## config.mk

```make
export PLATFORM = asap7
export DESIGN_NAME = tt_um_rps_match
export DESIGN_NICKNAME = d
export VERILOG_FILES = /design/src/rtl/rps_pkg.sv /design/src/rtl/rps_sync_edge.sv /design/src/rtl/tt_um_rps_match.sv
export SDC_FILE = /design/constraint.sdc
export NUM_CORES = 1
export LEC_CHECK = 0
export BUFFER_PORTS_ARGS = -buffer_cell BUFx4_ASAP7_75t_R
export CORE_AREA = 1 1 9.1 9.3
export CORNER = BC
export CTS_CLUSTER_DIAMETER = 15
export DETAILED_ROUTE_END_ITERATION = 12
export DIE_AREA = 0 0 10.1 10.3
export GPL_ROUTABILITY_DRIVEN = 1
export SYNTH_ARGS = -nofsm -noshare
export SYNTH_HDL_FRONTEND = slang
export SYNTH_HIERARCHICAL = 1
export SYNTH_MINIMUM_KEEP_SIZE = 0
export SYNTH_SLANG_ARGS = --single-unit
export TNS_END_PERCENT = 20
```

## constraint.sdc

```tcl
# times in ps, capacitances in fF
create_clock -name clk -period 275 [get_ports clk]
set_input_delay 55 -clock clk [delete_from_list [all_inputs] [get_ports clk]]
set_output_delay 55 -clock clk [all_outputs]
set_load 0.5 [all_outputs]
```

## src/rtl/rps_pkg.sv

```systemverilog
// rtl/rps_pkg.sv - shared codes, state encoding and round judge for the RPS match block
package rps_pkg;

  localparam int WIN_SCORE_W = 4;

  typedef enum logic [1:0] {
    MOVE_STONE    = 2'b00,
    MOVE_PAPER    = 2'b01,
    MOVE_SCISSORS = 2'b10,
    MOVE_INVALID  = 2'b11
  } move_t;

  typedef enum logic [1:0] {
    RES_TIE     = 2'b00,
    RES_P1      = 2'b01,
    RES_P2      = 2'b10,
    RES_INVALID = 2'b11
  } result_t;

  typedef enum logic [1:0] {
    ST_WAIT    = 2'b00,
    ST_RESOLVE = 2'b01,
    ST_DONE    = 2'b10,
    ST_UNUSED  = 2'b11
  } state_t;

  // Round outcome for latched moves; any invalid move poisons the round.
  function automatic result_t rps_judge(input move_t a, input move_t b);
    result_t r;
    r = RES_TIE;
    if (a == MOVE_INVALID || b == MOVE_INVALID) begin
      r = RES_INVALID;
    end else if (a != b) begin
      case (a)
        MOVE_STONE:    r = (b == MOVE_SCISSORS) ? RES_P1 : RES_P2;
        MOVE_PAPER:    r = (b == MOVE_STONE)    ? RES_P1 : RES_P2;
        MOVE_SCISSORS: r = (b == MOVE_PAPER)    ? RES_P1 : RES_P2;
        default:       r = RES_INVALID;
      endcase
    end
    return r;
  endfunction

endpackage

```

## src/rtl/rps_sync_edge.sv

```systemverilog
// rtl/rps_sync_edge.sv - two-flop synchroniser with a one-cycle rising-edge pulse
module rps_sync_edge (
  input  logic clk,
  input  logic rst_n,
  input  logic ena,
  input  logic i_pin,
  output logic o_rise
);

  logic r_meta;
  logic r_sync;
  logic r_prev;

  // Synchroniser chain plus history flop; frozen while the tile is disabled.
  always_ff @(posedge clk or negedge rst_n) begin
    if (!rst_n) begin
      r_meta <= 1'b0;
      r_sync <= 1'b0;
      r_prev <= 1'b0;
    end else if (ena) begin
      r_meta <= i_pin;
      r_sync <= r_meta;
      r_prev <= r_sync;
    end
  end

  assign o_rise = ena & r_sync & ~r_prev;

endmodule

```

## src/rtl/tt_um_rps_match.sv

```systemverilog
// rtl/tt_um_rps_match.sv - rock-paper-scissors match controller (RPS_TIMEOUT_EN adds forfeit timer)
module tt_um_rps_match
  import rps_pkg::*;
#(
  parameter int WIN_TARGET     = 3,
  parameter int TIMEOUT_CYCLES = 1000
) (
  input  logic       clk,
  input  logic       rst_n,
  input  logic       ena,
  input  logic [7:0] ui_in,
  output logic [7:0] uo_out,
  input  logic [7:0] uio_in,
  output logic [7:0] uio_out,
  output logic [7:0] uio_oe
);

  localparam logic [WIN_SCORE_W-1:0] LP_TARGET = WIN_SCORE_W'(WIN_TARGET);

  logic w_commit1;
  logic w_commit2;
  logic w_new_match;

  state_t                 r_state,  w_state_nx;
  move_t                  r_move1,  w_move1_nx;
  move_t                  r_move2,  w_move2_nx;
  logic                   r_flag1,  w_flag1_nx;
  logic                   r_flag2,  w_flag2_nx;
  result_t                r_result, w_result_nx;
  logic [WIN_SCORE_W-1:0] r_score1, w_score1_nx;
  logic [WIN_SCORE_W-1:0] r_score2, w_score2_nx;

  logic    w_take1;
  logic    w_take2;
  logic    w_round_done;
  result_t w_round;
  logic    w_forfeit_out;
  logic    w_unused;

`ifdef RPS_TIMEOUT_EN
  localparam logic [15:0] LP_TIMER_LAST = 16'(TIMEOUT_CYCLES - 1);
  logic        r_forfeit, w_forfeit_nx;
  logic [15:0] r_timer,   w_timer_nx;
  logic        w_forfeit_set;
`else
  localparam int lp_unused_timeout = TIMEOUT_CYCLES;
`endif

  rps_sync_edge u_sync_p1 (.clk(clk), .rst_n(rst_n), .ena(ena), .i_pin(ui_in[2]), .o_rise(w_commit1));
  rps_sync_edge u_sync_p2 (.clk(clk), .rst_n(rst_n), .ena(ena), .i_pin(ui_in[5]), .o_rise(w_commit2));
  rps_sync_edge u_sync_nm (.clk(clk), .rst_n(rst_n), .ena(ena), .i_pin(ui_in[6]), .o_rise(w_new_match));

  // Next-state and datapath decisions for the match FSM.
  always_comb begin
    w_state_nx   = r_state;
    w_move1_nx   = r_move1;
    w_move2_nx   = r_move2;
    w_flag1_nx   = r_flag1;
    w_flag2_nx   = r_flag2;
    w_result_nx  = r_result;
    w_score1_nx  = r_score1;
    w_score2_nx  = r_score2;
    w_take1      = 1'b0;
    w_take2      = 1'b0;
    w_round_done = 1'b0;
    w_round      = RES_TIE;
`ifdef RPS_TIMEOUT_EN
    w_forfeit_nx  = r_forfeit;
    w_timer_nx    = r_timer;
    w_forfeit_set = 1'b0;
`endif
    if (w_new_match) begin
      // New match wins over everything, including a same-cycle commit.
      w_state_nx  = ST_WAIT;
      w_flag1_nx  = 1'b0;
      w_flag2_nx  = 1'b0;
      w_result_nx = RES_TIE;
      w_score1_nx = '0;
      w_score2_nx = '0;
`ifdef RPS_TIMEOUT_EN
      w_forfeit_nx = 1'b0;
      w_timer_nx   = '0;
`endif
    end else begin
      case (r_state)
        ST_WAIT: begin
          if (r_flag1 && r_flag2) begin
            w_state_nx = ST_RESOLVE;
`ifdef RPS_TIMEOUT_EN
            w_timer_nx = '0;
`endif
          end else begin
            w_take1 = w_commit1 & ~r_flag1;
            w_take2 = w_commit2 & ~r_flag2;
            if (w_take1) begin
              w_move1_nx = move_t'(ui_in[1:0]);
              w_flag1_nx = 1'b1;
            end
            if (w_take2) begin
              w_move2_nx = move_t'(ui_in[4:3]);
              w_flag2_nx = 1'b1;
            end
`ifdef RPS_TIMEOUT_EN
            // With one player in, any take is the opponent arriving, which beats expiry.
            if (r_flag1 ^ r_flag2) begin
              if (w_take1 | w_take2) begin
                w_timer_nx = '0;
              end else if (r_timer == LP_TIMER_LAST) begin
                w_round_done  = 1'b1;
                w_round       = r_flag1 ? RES_P1 : RES_P2;
                w_forfeit_set = 1'b1;
                w_timer_nx    = '0;
              end else begin
                w_timer_nx = r_timer + 16'd1;
              end
            end else begin
              w_timer_nx = '0;
            end
`endif
          end
        end
        ST_RESOLVE: begin
          w_round_done = 1'b1;
          w_round      = rps_judge(r_move1, r_move2);
        end
        ST_DONE: begin
          w_state_nx = ST_DONE;
        end
        default: begin
          w_state_nx = ST_WAIT;
        end
      endcase

      // Shared round close-out for normal resolution and forfeit.
      if (w_round_done) begin
        w_result_nx = w_round;
        if (w_round == RES_P1) w_score1_nx = r_score1 + 4'd1;
        if (w_round == RES_P2) w_score2_nx = r_score2 + 4'd1;
        w_flag1_nx = 1'b0;
        w_flag2_nx = 1'b0;
`ifdef RPS_TIMEOUT_EN
        w_forfeit_nx = w_forfeit_set;
`endif
        w_state_nx = (w_score1_nx == LP_TARGET || w_score2_nx == LP_TARGET) ? ST_DONE : ST_WAIT;
      end
    end
  end

  // State and datapath registers; everything holds while ena is low.
  always_ff @(posedge clk or negedge rst_n) begin
    if (!rst_n) begin
      r_state  <= ST_WAIT;
      r_move1  <= MOVE_STONE;
      r_move2  <= MOVE_STONE;
      r_flag1  <= 1'b0;
      r_flag2  <= 1'b0;
      r_result <= RES_TIE;
      r_score1 <= '0;
      r_score2 <= '0;
    end else if (ena) begin
      r_state  <= w_state_nx;
      r_move1  <= w_move1_nx;
      r_move2  <= w_move2_nx;
      r_flag1  <= w_flag1_nx;
      r_flag2  <= w_flag2_nx;
      r_result <= w_result_nx;
      r_score1 <= w_score1_nx;
      r_score2 <= w_score2_nx;
    end
  end

`ifdef RPS_TIMEOUT_EN
  // Forfeit flag and single-commit timer.
  always_ff @(posedge clk or negedge rst_n) begin
    if (!rst_n) begin
      r_forfeit <= 1'b0;
      r_timer   <= '0;
    end else if (ena) begin
      r_forfeit <= w_forfeit_nx;
      r_timer   <= w_timer_nx;
    end
  end
  assign w_forfeit_out = r_forfeit;
`else
  assign w_forfeit_out = 1'b0;
`endif

  assign uo_out   = {w_forfeit_out, (r_state == ST_DONE), r_flag2, r_flag1, r_state, r_result};
  assign uio_out  = {r_score2, r_score1};
  assign uio_oe   = 8'hFF;
  assign w_unused = &{1'b0, uio_in, ui_in[7]};

endmodule

```

==> flow_summary.ini <==
[status]
status = completed

[yosys]
synth-seq-cells = 27
syn_area_sq_um = 25.6
synth.largest_area_cell = DFFASRHQNx1
syn_avg_cell_area_sq_um = 0.138
synth_cells = 185
synthTopCellsByArea = DFFASRHQNx1 40%, AO21x1 5.8%, BUFx6f 4.6%
ys_seq_area_share_pct = 40.0
ys_types = 38
synthTopCellsByCount = 27 x DFFASRHQNx1, 18 x INVx1, 17 x AO21x1
synth_top_area_share_pct = 40.0
ys_warn_count = 35
ys.flop_type = DFFASRHQNx1
async_flop_share_pct = 100
synth_most_common_cell = DFFASRHQNx1

[floorplanning]
die_h_um = 10.3
initial_core_util_pct = 39.2
die_area_sq_um = 104
rows = 30
ios = 43
core-area_sq_um = 65.2
die_w_um = 10.1

[timing]
drv_slew = 0
period_minus_slack_ps = 216
whs_ps = 19.0
tightest_slew_ps = 76.3
setup_viol = 0
rsz0062_at_grt = no
fmax_mhz = 4630
skew_ps = 3.76
finalCritPeriodShare_pct = 78.6
setup_tns_ps = 0
maxSlewHeadroom_pct = 76.1
hold_viol_final = 0

[clock_network]
cts_inserted_buffers = 3
clockBufferDepth = 2
clock_sinks = 27
clockRootBuffer = BUFx2
cts_setup_buffers = 0
cts_tree = built
cts_hold_buf = 0
clk_latency_ps = 38
htreeDepth = 1
cts.reportedPaths.clkPinSlew_ps = 33
cts_resized = 0

[worst_setup_path]
worstPathCellList = INVx4 -> AND4x1 -> OA31x2 -> AND5x2 -> AO211x2
r2r_slack_ps = 59
start_kind = register
critPathCaptureType = register
cp.required_ps = 300
crit_path_top_delay_cell = DFFASRHQNx1
cp.arrival_ps = 241
critPathKind = reg2reg
ff2ff_path_depth = 5
rr_endpoint = r_score1[2]
rr_startpoint = r_move1[0]
cp_max_fo = 10
slowest_delay_ps = 77

[cells_and_area]
fin_nets = 244
finalNonFillerCells = 284
fin_util_pct = 45.0
n_antenna_cell = 0
area_delta_synth_final_pct = 14.8
drive_gt1_share_pct = 32.1

[global_route]
grt_pass1_wl_um = 687
grt_pass1_vias = 1550
grt_max_degree = 28
gr-total-overflow = 0
grt_util_all_layers_pct = 4.99

[drt]
vias = 1673
dr.max_layer_used = M5
wl_m3_um = 187
wire_per_inst_um = 1.45
wl_m2_um = 176
drtIter0Drc = 29
dr_wl_m4_um = 29
avgViaCountPerCell = 5.89
drc_errors = 0
drt_wl_total_um = 411
drt_first_pass_iters = 3
detail-route-antenna-nets = 0

[min_path]
min_path_type = in2async

[placement]
io_buffers = 24
dp_cells = 280
routabilityCongestion = 0.521
dp_hpwl_um = 317

[pwr]
power_density_nw_per_um2 = 19700
max-vdd-ir-drop_uv = 4120
power.leakage_nw = 14.3

[job]
drv_cap = 0
==> layout make-up <==
class                           instances  area (sq um)
Fill cell                             362          35.8
Inverter                               26          1.31
Clock buffer                            4         0.292
Tie cell                               36          1.57
Sequential cell                        27          10.2
Tap cell                               60          1.75
Multi-Input combinational cell        105          11.6
Timing Repair Buffer                   26          2.62
==> worst max path at each step <==
stage,start,to,slack (ps),cells past startpoint
global placement,ena,r_state[1],50,7
detailed placement,ena,r_state[1],50,7
floorplan,ena,r_state[1],53,9
CTS,r_move1[0],r_score1[2],60,5
global route,r_move1[0],r_score1[2],54,5
finish,r_move1[0],r_score1[2],59,5
==> through the flow <==
stage               power [mW]  area, sq um  worst slack, ps
floorplan                0.490         26.9             53.4
global placement         0.519         29.1             50.4
detailed placement       0.519         29.1             49.7
CTS                      0.579         29.3             59.8
global route             0.600         29.3             54.0
finish                   0.577         29.3             59.0
==> flip-flops by register name (all words and copies together) (netlist names), 2 cells and up <==
| register | flops |
|---|---|
| r_move2 | 2 |
| r_state | 2 |
| r_result | 2 |
| r_score2 | 4 |
| r_score1 | 4 |
| r_move1 | 2 |
==> report_power, final <==
group / leakage [nW] / total (mW) / internal (mW) / switching [mW]
clock network: 0.174 / 0.0629 / 0.0196 / 0.0433
registers: 3.07 / 0.244 / 0.177 / 0.0668
logic: 11.0 / 0.270 / 0.148 / 0.121
total: 14.3 / 0.577 / 0.345 / 0.231
==> worst max-delay path, delay by kind of cell, from the launching register on <==
kind	cells	cell delay, ps
buffers and inverters	1	14
DFF	1	77
and+or+nand+nor	2	57
AOI/OAI and AO/OA	2	54
==> kinds of logic (layout without fill, tap and decap cells) <==
| group | Yosys count | in the layout | synth area share [%] |
|---|---|---|---|
| buf+inv | 48 | 56 | 13.9 |
| simple gates | 59 | 59 | 23.4 |
| flops | 27 | 27 | 40.0 |
| other cells | 5 | 36 | 0.856 |
| xor+xnor | 2 | 2 | 1.25 |
| compound gates | 44 | 44 | 20.5 |
==> cells in the final DEF, fill, tap and decap left out <==
cell type / Yosys / layout
AO21x2: 3 / 3
AO22x1: 2 / 2
OR3x2: 1 / 1
NOR2x1: 6 / 6
AND4x1: 6 / 6
INVx4: 1 / 1
AND4x2: 4 / 4
XOR2x2: 1 / 1
TIELOx1: 1 / 1
TIEHIx1: 4 / 35
AND3x1: 12 / 12
AOI21x1: 2 / 2
OA21x2: 8 / 8
NAND2x1: 11 / 11
OAI21x1: 2 / 2
AO31x2: 2 / 2
AND5x2: 1 / 1
DFFASRHQNx1: 27 / 27
OR3x1: 3 / 3
XNOR2x2: 1 / 1
AND2x2: 6 / 6
AOI211x1: 1 / 1
AO221x1: 3 / 3
BUFx4: 0 / 24
AOI22x1: 1 / 1
OR4x1: 2 / 2
AND5x1: 1 / 1
AO21x1: 17 / 17
INVx1: 18 / 18
NOR2x2: 3 / 3
INVx2: 5 / 5
BUFx3: 0 / 2
OA31x2: 1 / 1
NAND3x1: 2 / 2
INVx3: 2 / 2
AO211x2: 2 / 2
OR4x2: 1 / 1
BUFx2: 13 / 4
==> routing by layer <==
metal | up-vias | GRT usage [%]
M1 | 652 | -
M2 | 935 | 11.9
M3 | 66 | 9.04
M4 | 20 | 2.07
M5 | 0 | 1.51
M6 | 0 | 0
M7 | - | 0
Power figures use the tool's default switching activity.
